### config.mk
export PLATFORM = ihp-sg13g2
export DESIGN_NAME = alu_cmd_sequencer
export DESIGN_NICKNAME = d
export VERILOG_FILES = /design/src/rtl/alu_cmd_sequencer.sv
export SDC_FILE = /design/constraint.sdc
export NUM_CORES = 1
export LEC_CHECK = 0
export ABC_CLOCK_PERIOD_IN_PS = 2280
export BUFFER_PORTS_ARGS = -buffer_cell sg13g2_buf_2
export CORE_ASPECT_RATIO = 2
export CORE_MARGIN = 20
export CORE_UTILIZATION = 50
export CTS_BUF_LIST = sg13g2_buf_4 sg13g2_buf_8
export CTS_CLUSTER_DIAMETER = 50
export DETAILED_ROUTE_END_ITERATION = 8
export GPL_TIMING_DRIVEN = 0
export PLACE_DENSITY_LB_ADDON = 0.05
export SETUP_SLACK_MARGIN = 0.3
export SLEW_MARGIN = 20
export SYNTH_ARGS = -nofsm -noshare
export SYNTH_HDL_FRONTEND = slang
export SYNTH_SLANG_ARGS = --single-unit
### constraint.sdc
create_clock -name CLK -period 2.28 [get_ports CLK]
set_clock_uncertainty 0.1 [all_clocks]
set_input_delay 0.114 -clock CLK [delete_from_list [all_inputs] [get_ports CLK]]
set_output_delay 0.114 -clock CLK [all_outputs]
set_load 0.01 [all_outputs]
### src/rtl/alu_cmd_sequencer.sv
// Command sequencer for the registered 16-bit ALU: FIFO-buffered issue, result capture, valid/ready output.
// Optional divide-by-zero trap enabled by defining ALU_SEQ_DIV_ZERO_TRAP_EN.
module alu_cmd_sequencer #(
  parameter int WIDTH = 16,
  parameter int DEPTH = 4
) (
  input  logic             CLK,
  input  logic             RST,
  input  logic             cmd_valid,
  output logic             cmd_ready,
  input  logic [WIDTH-1:0] cmd_A,
  input  logic [WIDTH-1:0] cmd_B,
  input  logic [3:0]       cmd_FUN,
  output logic [WIDTH-1:0] ALU_A,
  output logic [WIDTH-1:0] ALU_B,
  output logic [3:0]       ALU_FUN,
  input  logic [WIDTH-1:0] ALU_OUT_in,
  input  logic [4:0]       ALU_FLAGS_in,
  output logic             res_valid,
  input  logic             res_ready,
  output logic [WIDTH-1:0] res_data,
  output logic [4:0]       res_flags,
  output logic             res_err,
  output logic             busy
);
  localparam int AW = $clog2(DEPTH);
  localparam int CW = AW + 1;

  typedef struct packed {
    logic [WIDTH-1:0] a;
    logic [WIDTH-1:0] b;
    logic [3:0]       fun;
  } cmd_t;

  typedef enum logic [2:0] {
    IDLE, ISSUE, WAIT, HOLD
`ifdef ALU_SEQ_DIV_ZERO_TRAP_EN
    , TRAP
`endif
  } state_t;

  cmd_t             fifo_q [DEPTH];
  logic [AW-1:0]    wr_ptr_q, rd_ptr_q;
  logic [CW-1:0]    count_q;
  state_t           state_q, state_d;
  logic [WIDTH-1:0] alu_a_q, alu_b_q, res_data_q;
  logic [3:0]       alu_fun_q;
  logic [4:0]       res_flags_q;
  logic             res_valid_q;
  logic             push, pop, load_op, capture, release_res, trap_fire, fifo_empty;
  cmd_t             head;

  assign cmd_ready  = (count_q != CW'(DEPTH));
  assign fifo_empty = (count_q == '0);
  assign push       = cmd_valid && cmd_ready;
  assign head       = fifo_q[rd_ptr_q];

  always_comb begin
    state_d     = state_q;
    pop         = 1'b0;
    load_op     = 1'b0;
    capture     = 1'b0;
    release_res = 1'b0;
    trap_fire   = 1'b0;
    unique case (state_q)
      IDLE: if (!fifo_empty) begin
        pop     = 1'b1;
        load_op = 1'b1;
        state_d = ISSUE;
      end
      ISSUE: state_d = WAIT;
      WAIT: begin
        capture = 1'b1;
        state_d = HOLD;
      end
      HOLD: if (res_ready) begin
        release_res = 1'b1;
        state_d     = IDLE;
        if (!fifo_empty) begin
          pop     = 1'b1;
          load_op = 1'b1;
          state_d = ISSUE;
        end
      end
`ifdef ALU_SEQ_DIV_ZERO_TRAP_EN
      TRAP: begin
        trap_fire = 1'b1;
        state_d   = HOLD;
      end
`endif
      default: state_d = IDLE;
    endcase
`ifdef ALU_SEQ_DIV_ZERO_TRAP_EN
    // Divide by zero never reaches the ALU; operand registers keep their old value.
    if (pop && head.fun == 4'b0011 && head.b == '0) begin
      load_op = 1'b0;
      state_d = TRAP;
    end
`endif
  end

  always_ff @(posedge CLK) begin
    if (RST) begin
      wr_ptr_q    <= '0;
      rd_ptr_q    <= '0;
      count_q     <= '0;
      state_q     <= IDLE;
      alu_a_q     <= '0;
      alu_b_q     <= '0;
      alu_fun_q   <= '0;
      res_data_q  <= '0;
      res_flags_q <= '0;
      res_valid_q <= 1'b0;
    end else begin
      state_q <= state_d;
      if (push) begin
        fifo_q[wr_ptr_q] <= {cmd_A, cmd_B, cmd_FUN};
        wr_ptr_q         <= wr_ptr_q + AW'(1);
      end
      if (pop) rd_ptr_q <= rd_ptr_q + AW'(1);
      count_q <= count_q + CW'(push) - CW'(pop);
      if (load_op) begin
        alu_a_q   <= head.a;
        alu_b_q   <= head.b;
        alu_fun_q <= head.fun;
      end
      if (capture) begin
        res_data_q  <= ALU_OUT_in;
        res_flags_q <= ALU_FLAGS_in;
        res_valid_q <= 1'b1;
      end else if (trap_fire) begin
        res_data_q  <= '0;
        res_flags_q <= 5'b01000;
        res_valid_q <= 1'b1;
      end else if (release_res) begin
        res_valid_q <= 1'b0;
      end
    end
  end

`ifdef ALU_SEQ_DIV_ZERO_TRAP_EN
  logic res_err_q;
  always_ff @(posedge CLK) begin
    if (RST)            res_err_q <= 1'b0;
    else if (capture)   res_err_q <= 1'b0;
    else if (trap_fire) res_err_q <= 1'b1;
  end
  assign res_err = res_err_q;
`else
  assign res_err = 1'b0;
`endif

  assign ALU_A     = alu_a_q;
  assign ALU_B     = alu_b_q;
  assign ALU_FUN   = alu_fun_q;
  assign res_valid = res_valid_q;
  assign res_data  = res_data_q;
  assign res_flags = res_flags_q;
  assign busy      = (state_q != IDLE) || !fifo_empty;
endmodule

==> run summary, run 1 <==
The leakage power figure came out at 893 nW. The CTS sink count came out at 211. STA puts the critical path data required time at 2.32 ns. For this run, the total global-route usage over all layers was measured as 0.0804. Setup repair after global routing left no endpoint under its margin. The post-layout minimum cycle time is 1.88 ns. The tree is rooted in a sg13g2_buf_8. The TritonCTS buffer count is 32. The flow ran to the end, and the final reports show no timing, DRC or antenna violations. The number of global-route vias before repair came out at 6711. The count of nets after finishing came out at 1210. The die area came out at 52100 µm². The total vias in the final route came out at 6130. The initial antenna violation count is 0.

The synthesized instance count came out at 684. Of the available clock period, the critical path in the final layout requires 0.825. The number of port buffers came out at 119. The tightest min-delay check is of the input pin to register type.

The post-synthesis xor/xnor area fraction came out at 0.000837. The final-report setup violation count came out at 0. The area growth from synthesis to layout is 27.0%. The maximum clock path buffer count is 3. The count of pins over their slew limit was 0. Measured along the x axis, the die boundary spans 172 µm. The post-synthesis area per instance is 25.4 µm².

For this design the ratio of total power to cell area is 440 nW/µm². By area, the combinational part of the netlist is dominated by multiplexers. The number of hold violations in the final report came to 0. The endpoint type of the worst setup path is a register. The later-pin clock latency in the skew report came out at 0.27 ns.

Across the placement rows, the number of tap cells is 0. The cell that appears most often on the critical path is sg13g2_buf_1. The number of distinct standard cells referenced by the synthesized netlist is 32. The post-synthesis sequential area ratio is 0.596. The cell area after technology mapping is 17300 µm². The vertical die dimension is 303 µm.

Setup total negative slack on the finished layout was measured at 0 ns. Metal2 is the most crowded layer. The synthesis warning total is 1. The residual overflow from global routing came out at 0. The compound-gate portion of the synthesized area came out at 0.0407. At the end of the flow the core is filled with cells to 0.652. The worst stage delay on the critical path came out at 0.35 ns.

The net switching power came out at 0.00173 W. Hold timing on the final database bottoms out at a slack of 0.0507 ns. The number of flip-flops and latches in the synthesized netlist came out at 211. The remaining antenna violation count after routing is 0. The critical path arrival is 1.93 ns. The post-layout instance count excluding filler cells is 1150. The Metal3 layer usage reported by global route came out at 0.118. Traced cell by cell, the critical path runs through buf_8, nor2_2, a21oi_2, nand4_1, buf_4, buf_1, buf_16, buf_1, mux2_1. The fill cell instance count of the final layout is 1577. The slew of the pin with the lowest slew margin came out at 0.449 ns. After clock tree synthesis, the clock-pin slew on the worst setup and hold paths is 0.03 ns. The starting utilization of the core area is 0.513.

The core box area is 33800 µm². The first routing iteration left 218 violations. The worst pin sits at a relative slew slack of 0.821. Routability-driven placement finished with a final weighted congestion of 0.511. The number of max-fanout violations in the final report came out at 0.

The number of violations of the max-capacitance limit came out at 0. The top-level I/O count came out at 122. Across the VDD grid, the largest voltage drop is 2.97 mV. Of the total power, registers draw 0.636. The share of cells above drive strength 1 came out at 0.177. The number of antenna cells inserted is 0.

The setup path with the least slack is of type register to register. The TritonCTS clock tree is built. The largest individual stage delay along the critical path comes from the cell sg13g2_buf_1.

Entering global routing, the biggest net connects 9 pins. Once the clock tree was built, the setup fixing pass inserted 0 buffers. Of the total synthesized cell area, the portion taken by AND, OR, NAND and NOR gates is 0.0709. In this run the worst path has a maximum fanout of 8.

The multiplexer share of the synthesized area is 0.231. The buffers plus inverters on the worst setup path is 5. The global-route track usage on Metal2 came out at 0.209. The net switching share of the total power is 0.179. The placement row count is 68. Counting tap cells, the placed design contains a total of 1057 instances. The cell family contributing the most delay on the critical path is buffers and inverters. The highest clock rate is 0.531 GHz.

The internal power came out at 0.00796 W. The number of detailed-routing iterations run before antenna repair came out at 4. The detailed placement HPWL is 23800 µm.

The maximum level of the CTS H-tree is 2. Among all flip-flop cells after synthesis, the most frequent one is sg13g2_dfrbpq_1. The wire length of the first global-routing pass is 47600 µm.

The Metal4 usage came out at 0.00305. The combinational cell fraction of total power is 0.157. STA classifies the critical path startpoint as a register. After detailed routing, the number of vias per cell comes to 5.33. For this run, design rule violations remaining after detail routing come to 0. The total wire length came out at 31300 µm.

The power share of the clock group is 0.207. The routed wirelength normalized by instance count is 27.2 µm.
-- kinds of logic after synthesis --
logic type / count (synthesis)
AO/OA/AOI/OAI: 75
XOR/XNOR: 1
buffers and inverters: 58
flip-flops: 211
multiplexers: 181
other: 2
AND/OR/NAND/NOR: 156
-- state kept, by name, summed over array words and instances (netlist names) --
name and cells:
state_q 2, ALU_B 16, rd_ptr_q 2, res_flags 5
fifo_q 144, count_q 3, res_data 16, ALU_A 16
wr_ptr_q 2, ALU_FUN 4, res_valid 1
-- power by group through the flow --
stage	logic [W]	clock network, W	registers (W)
after floorplan	0.00105	0	0.00616
after global placement	0.00140	0	0.00620
after detailed placement	0.00147	0	0.00622
after CTS	0.00154	0.00204	0.00617
after global routing	0.00166	0.00217	0.00621
final	0.00152	0.00201	0.00616
-- timing repair --
action                                  4_1_cts  5_1_grt
resized for setup                             2        3
endpoints found under the setup margin       14       18
hold buffers                                 58        0
endpoints found under the hold margin       166        0
-- worst paths after layout --
kind	from	end	slack, ns	depth (start not counted)
worst max register to register	count_q[0]$_SDFF_PP0_	fifo_q[1][7]$_DFFE_PP_	0.40	9
worst min-delay path	cmd_valid	wr_ptr_q[1]$_SDFFE_PP0P_	0.05	4
worst min register to register	res_flags[0]$_SDFFE_PP0P_	res_flags[0]$_SDFFE_PP0P_	0.20	2
worst max-delay path	count_q[0]$_SDFF_PP0_	fifo_q[1][7]$_DFFE_PP_	0.40	9
-- routing by layer --
metal / up-vias / wire (µm)
Metal2: 2715 / 17800
Metal5: - / 5
Metal4: 2 / 578
Metal3: 58 / 12900
Metal1: 3355 / -
-- stage by stage --
step	instance area [µm²]	power [W]	setup slack [ns]
floorplan	18900	0.00721	1.16
global placement	19900	0.00760	0.989
detailed placement	20300	0.00769	0.266
CTS	22000	0.00975	0.379
global route	22000	0.0100	0.300
finish	22000	0.00969	0.398
-- synth_stat cells, types with 2 or more instances --
master           count  area, µm²
sg13g2_a21oi_2       2       29.0
sg13g2_mux2_1      145       2630
sg13g2_nor3_1        3       27.2
sg13g2_nor2_1       10       72.6
sg13g2_a21o_1        3       38.1
sg13g2_buf_2         9       81.6
sg13g2_nand2_1     120        871
sg13g2_nor2b_1       2       18.1
sg13g2_nand4_1       5       54.4
sg13g2_buf_4         8        116
sg13g2_a21oi_1      64        581
sg13g2_and3_1        2       25.4
sg13g2_dfrbpq_1    211      10300
sg13g2_nand3_1       2       18.1
sg13g2_buf_8        13        307
sg13g2_buf_1        14        102
sg13g2_mux4_1       36       1370
sg13g2_nor4_1        2       21.8
sg13g2_o21ai_1       4       36.3
sg13g2_a22oi_1       2       21.7
sg13g2_and4_1        3       43.5
sg13g2_nor2_2        2       21.8
sg13g2_buf_16        9        408
sg13g2_inv_1         5       27.2
-- tightest hold or removal path, stage by stage --
cell            delay [ns]
sg13g2_buf_2          0.07
sg13g2_buf_2          0.08
sg13g2_nand4_1        0.05
sg13g2_a21oi_1        0.06
-- area by class of cell --
class | instances | area [µm²] | area share
buffer | 53 | 1010 | 0.0460
clock buffer | 34 | 802 | 0.0364
clock inverter | 1 | 7.26 | 0.000329
inverter | 5 | 27.2 | 0.00124
multi-input combinational | 413 | 5950 | 0.270
sequential | 211 | 10300 | 0.469
tie | 212 | 1540 | 0.0698
timing repair buffer | 221 | 2360 | 0.107
-- layout by cell type (no fill, tap or decap), drive strengths merged --
cell type,Yosys,routed
and4,3,3
nand2b,1,1
nand3,2,2
a22oi,2,2
or2,1,1
tielo,1,1
nor2b,2,2
dlygate4sd3,0,58
and3,2,2
nand2,120,120
buf,53,250
nor2,12,12
and2,1,1
nor4,2,2
tiehi,1,211
o21ai,4,4
mux2,145,145
a21o,3,3
a21oi,66,66
mux4,36,36
xnor2,1,1
nand4,5,5
inv,5,6
nor3,4,4
dfrbpq,211,211
nand3b,1,1
Power figures use the tool's default switching activity.
==> inputs of run 2 (changes only) <==
Settings changed: ABC_CLOCK_PERIOD_IN_PS 2280 to 1900.
Clock period 2.28 ns to 1.9 ns, I/O delays scaled along.
==> run summary, run 2 (synthesis gave the netlist of run 1 again) <==
The run finished with clean final reports. The residual overflow from global routing is 0 (unchanged). The wire length of the first global-routing pass is 47700 µm (about the same). The total vias in the final route was 6126 (-0.065%).

The core box area came to 33800 µm² (unchanged). Setup repair after global routing left no endpoint under its margin. The CTS sink count is 211 (unchanged).

The post-layout minimum cycle time is 1.51 ns (-0.375 ns). The number of max-fanout violations in the final report came out at 0 (unchanged). The tapcell count came out at 0 (unchanged). The library cells used most frequently in the layout, excluding fill and tap cells, are sg13g2_dfrbpq_1, sg13g2_tiehi, sg13g2_mux2_1. In this run the worst hold path is classified as input pin to register. The kind of critical path is register to register.

The number of antenna cells inserted is 0 (unchanged). The end-of-flow core utilization was 0.655 (+0.00306). The horizontal extent of the die came out at 172 µm (unchanged). The number of global-route vias before repair came out at 6703 (-0.12%). The detailed placement HPWL came to 23800 µm (unchanged). The starting utilization of the core area came out at 0.513 (unchanged). The final-report setup violation count came out at 0 (unchanged).

The number of detailed-routing iterations run before antenna repair came to 4 (unchanged). The leakage power figure came out at 892 nW (-0.16%). The maximum clock path buffer count is 3 (unchanged). The worst-case headroom to the max-slew limit came to 0.824 (+0.00329).

The critical path arrival came out at 1.55 ns (-0.38 ns). The register with the highest flop count is fifo_q. In this run the critical register-to-register path is launched from count_q[0]$_SDFF_PP0_.

The detail-routed via count per cell came out at 5.33 (about the same). The top fanout value on the critical path came out at 8 (unchanged). The placed standard-cell area came out at 20300 µm² (unchanged).

The post-layout instance count excluding filler cells came out at 1150 (unchanged). The post-place setup slack is -0.114 ns (-0.380 ns). The worst vdd rail ir drop is 5.91 mV (+99%). The share of cells above drive strength 1 came out at 0.195 (+0.0183). In this run the worst setup path begins at count_q[0]$_SDFF_PP0_. The final weighted congestion in routability-driven placement is 0.511 (unchanged). The clock transition at the registers of the reported paths is 0.03 ns (about the same). The placed instance count was 1057 (unchanged).

The post-detailed-route DRC marker count came out at 0 (unchanged). The placement row count is 68 (unchanged). The critical path capture point is fifo_q[0][7]$_DFFE_PP_. The die area is 52100 µm² (unchanged). The post-route worst setup slack is 0.393 ns (-0.00522 ns). The count of nets after finishing is 1210 (unchanged). The data required time of the critical path is 1.95 ns (-0.37 ns). The pin count of the biggest net entering global routing is 9 (unchanged). TritonCTS built the clock tree. The top-level I/O count came to 122 (unchanged). The total power came out at 0.0116 W (+20%). The slew of the pin with the lowest slew margin is 0.440 ns (-0.00826 ns).

The area growth from synthesis to layout is 27.6%. The later-pin clock latency in the skew report came out at 0.27 ns (about the same). The register-to-register setup slack came out at 0.39 ns (about the same). The number of flip-flops in the largest register is 144 (unchanged).

The violation count after the first detailed-routing iteration is 221 (+1.4%). The total power divided by cell area is 526 nW/µm² (+20%). The initial antenna violation count was 0 (unchanged).

The number of violations of the max-capacitance limit came out at 0 (unchanged). The cell at the root of the clock tree is sg13g2_buf_8. The number of port buffers came out at 119 (unchanged). The final design instance area without fill came out at 22100 µm² (+0.47%). The overall track demand over capacity in global routing came out at 0.0805 (+0.0000947). The endpoint identified for the worst register-to-register timing path is fifo_q[0][7]$_DFFE_PP_. The total wire length came out at 31300 µm (about the same). The vertical die dimension is 303 µm (unchanged). The number of hold violations in the final report is 0 (unchanged).

The fill cell instance count of the final layout came out at 1561 (-1.0%). The maximum level of the CTS H-tree came out at 2 (unchanged). The highest clock rate came out at 0.663 GHz (+25%). The TritonCTS buffer count is 32 (unchanged). The count of pins over their slew limit came out at 0 (unchanged).

The type of element launching the critical path is a register. The worst reg-to-reg path cell count came to 9 (unchanged). The worst setup path is captured at a register. The remaining antenna violation count after routing came out at 0 (unchanged). The portion of the clock cycle consumed by the worst path in the final layout came out at 0.793 (-0.0322). The routed wirelength normalized by instance count is 27.2 µm (about the same).
## run 2: what timing repair did
item	in CTS	in global routing
cloned	0	0
setup endpoints to repair	123	118
hold buffers	58	0
setup buffers	0	0
gates resized for setup	27	11
endpoints found under the hold margin	167	0
## run 2: final cells by class
cell class	count	area (µm²)	share of cell area
inverters	5	27.2	0.00123
multi-input cells	413	5950	0.269
clock buffers	34	802	0.0362
repair buffers	221	2460	0.111
plain buffers	53	1010	0.0458
clock inverters	1	7.26	0.000328
tie cells	212	1540	0.0695
flip-flops and latches	211	10300	0.467
## run 2: report_power, final
group	total, W	switching (W)	internal (W)
combinational	0.00184	0.000720	0.00112
clock	0.00241	0.00109	0.00132
sequential	0.00739	0.000271	0.00712
## run 2: how the worst min path moves through the flow
stage                                from                        end  slack (ns)  cells after the start
after floorplan             ALU_OUT_in[0]   res_data[0]$_SDFFE_PP0P_        0.10                      2
after global placement     ALU_OUT_in[10]  res_data[10]$_SDFFE_PP0P_        0.17                      3
after detailed placement  ALU_FLAGS_in[0]  res_flags[0]$_SDFFE_PP0P_        0.17                      3
after CTS                       cmd_valid   wr_ptr_q[1]$_SDFFE_PP0P_        0.01                      4
after global routing            cmd_valid   wr_ptr_q[1]$_SDFFE_PP0P_        0.02                      4
final                           cmd_valid   wr_ptr_q[1]$_SDFFE_PP0P_        0.03                      4
## run 2: through the flow
step | TNS, ns | hold slack [ns]
after global routing | 0 | 0.0244
after CTS | 0 | 0.0138
after detailed placement | -1.40 | 0.173
after global placement | 0 | 0.166
final | 0 | 0.0262
after floorplan | 0 | 0.101
## run 2: critical path: stages (launching register included)
cell	delay, ns
sg13g2_dfrbpq_1	0.19
sg13g2_buf_8	0.08
sg13g2_nor2_2	0.04
sg13g2_a21oi_2	0.12
sg13g2_and4_1	0.21
sg13g2_buf_8	0.09
sg13g2_buf_4	0.14
sg13g2_buf_8	0.11
sg13g2_buf_4	0.13
sg13g2_mux2_1	0.18
## run 2: routing by layer
metal,GRT usage,wire length (µm),vias up
Metal1,-,-,3350
Metal2,0.211,17900,2723
Metal3,0.118,12800,53
Metal4,0.00195,531,0
Metal5,0,0,-
==> inputs of run 3 (changes only) <==
Settings changed: ABC_CLOCK_PERIOD_IN_PS 1900 to 1300.
Clock period 1.9 ns to 1.3 ns, I/O delays scaled along.
==> run summary, run 3 (synthesis gave the netlist of run 1 again) <==
The flow ran to the end, but the final reports show violations. The checks that failed: negative setup slack. The top-level I/O count came to 122 (unchanged). The most common cell after layout, fill and taps aside is sg13g2_tiehi. The post-layout minimum cycle time is 1.36 ns (-0.150 ns). The share of cells above drive strength 1 is 0.370 (+0.175). Setup repair after global routing could not meet its margin everywhere. The leakage power figure is 766 nW (-14%).

The worst setup path is captured at a register. The vertical die dimension came out at 303 µm (unchanged). The final-report setup violation count is 56 (+56).

The most critical setup path has its startpoint at state_q[0]$_SDFFE_PP0P_. The data required time of the critical path is 1.33 ns (-0.62 ns). The top fanout value on the critical path is 8 (unchanged). The number of flip-flops in the largest register is 144 (unchanged). The startpoint identified for the worst register-to-register timing path is state_q[0]$_SDFFE_PP0P_. The highest clock rate came out at 0.737 GHz (+11%). Leaving out fill and tap cells, the most frequent cells in the layout are sg13g2_tiehi, sg13g2_dfrbpq_1, sg13g2_mux2_1. The detailed placement HPWL came out at 24000 µm (+0.71%). The critical path arrival is 1.39 ns (-0.16 ns). The pin count of the biggest net entering global routing came out at 9 (unchanged).

The number of instances on the worst hold path came out at 3 (-1). The clock transition at the registers of the reported paths is 0.04 ns (about the same). The worst-case headroom to the max-slew limit came out at 0.867 (+0.0422). The fill cell instance count of the final layout is 1182 (-24%).

The number of violations of the max-capacitance limit came out at 0 (unchanged). The initial antenna violation count is 0 (unchanged). The wire length of the first global-routing pass was 52600 µm (+10%).

The total wire length came to 37200 µm (+19%). The core box area is 33800 µm² (unchanged). The later-pin clock latency in the skew report is 0.27 ns (about the same). The die area came out at 52100 µm² (unchanged). The tree is rooted in a sg13g2_buf_8. The slew of the pin with the lowest slew margin came out at 0.334 ns (-0.106 ns).

The total power divided by cell area is 705 nW/µm² (+34%). The count of pins over their slew limit is 0 (unchanged). The number of max-fanout violations in the final report was 0 (unchanged). The area occupied by multi-input gates came to 6630 µm² (+11%).

The number of global-route vias before repair came to 7157 (+6.8%). More flip-flops sit in one register than any other, and that register is fifo_q. The residual overflow from global routing came out at 0 (unchanged). The number of hold violations in the final report is 0 (unchanged).

The placement row count came out at 68 (unchanged). The number of port buffers was 119 (unchanged). The number of detailed-routing iterations run before antenna repair came out at 4 (unchanged). The area taken by flip-flops and latches came out at 10300 µm² (about the same). The path class of the tightest hold or removal check is input pin to register. The number of antenna cells inserted came out at 0 (unchanged). The tapcell count came out at 0 (unchanged).

The total vias in the final route came out at 6766 (+10%). The type of element launching the critical path is a register. The maximum clock path buffer count was 3 (unchanged). The post-detailed-route DRC marker count is 0 (unchanged). The maximum level of the CTS H-tree came out at 2 (unchanged).

The horizontal extent of the die is 172 µm (unchanged). The count of nets after finishing came out at 1290 (+6.6%). The worst reg-to-reg path cell count was 10 (+1). The CTS sink count came out at 211 (unchanged).

The worst vdd rail ir drop is 4.33 mV (-27%). TritonCTS built the clock tree. The worst hold path begins at RST. The total power came out at 0.0185 W (+59%). The post-place setup slack came to -0.712 ns (-0.598 ns).

The setup TNS after final layout is -1.12 ns (-1.12 ns). The violation count after the first detailed-routing iteration is 289 (+31%). The area growth from synthesis to layout came out at 51.1%. The post-route worst setup slack is -0.0571 ns (-0.450 ns). The kind of critical path is register to register. The TritonCTS buffer count is 32 (unchanged). The final weighted congestion in routability-driven placement is 0.503 (-1.5%).

The detail-routed via count per cell came out at 5.50 (+3.3%). The remaining antenna violation count after routing is 0 (unchanged). The routed wirelength normalized by instance count is 30.2 µm (+11%). The tightest hold margin is 0.0269 ns (+0.000655 ns). The overall track demand over capacity in global routing came out at 0.0888 (+0.00839). The portion of the clock cycle consumed by the worst path in the final layout is 1.04 (+0.251). The starting utilization of the core area is 0.513 (unchanged).
==> run 3: layout make-up <==
cell class              instances  area share
repair buffers                301       0.209
flip-flops and latches        211       0.395
inverters                       5     0.00125
clock buffers                  34      0.0306
clock inverters                 1    0.000277
plain buffers                  53      0.0525
multi-input cells             413       0.253
tie cells                     212      0.0587
==> run 3: stage by stage <==
stage | util | instance area, µm² | cells
after floorplan | - | 19200 | 894
after global placement | 0.599 | 20300 | 1013
after detailed placement | 0.609 | 20600 | 1057
after CTS | 0.750 | 25400 | 1209
after global routing | 0.775 | 26200 | 1230
final | 0.775 | 26200 | 1230
==> run 3: routing by layer <==
metal,global-route usage,routed length [µm],vias to the layer above
Metal1,-,-,3522
Metal2,0.236,21500,3131
Metal3,0.128,14500,113
Metal4,0.00178,1140,0
Metal5,0,0,-
==> run 3: worst max-delay path: stages, from the launching register on <==
cell and delay [ns]:
sg13g2_dfrbpq_1 0.20, sg13g2_buf_8 0.09, sg13g2_nand3_1 0.11, sg13g2_buf_2 0.13, sg13g2_a21oi_2 0.12, sg13g2_buf_1 0.10, sg13g2_buf_2 0.08, sg13g2_buf_8 0.08
sg13g2_buf_16 0.08, sg13g2_nand2_2 0.04, sg13g2_a21oi_1 0.08
==> run 3: final timing paths <==
check             slack, ns                         to
setup / recovery      -0.06      ALU_B[0]$_SDFFE_PP0P_
hold / removal         0.03  res_flags[1]$_SDFFE_PP0P_
hold reg to reg        0.19      ALU_B[5]$_SDFFE_PP0P_
setup reg to reg      -0.06      ALU_B[0]$_SDFFE_PP0P_
==> run 3: power breakdown <==
part / total [W] / switching [W] / internal, W
logic: 0.00409 / 0.00148 / 0.00261
clock network: 0.00356 / 0.00162 / 0.00193
registers: 0.0108 / 0.000422 / 0.0104
==> run 3: what timing repair did <==
item	4_1_cts	5_1_grt
endpoints found under the setup margin	202	212
resized for setup	299	85
hold endpoints to repair	169	0
hold buffers	61	0
setup buffers	56	21
pin swaps	33	43
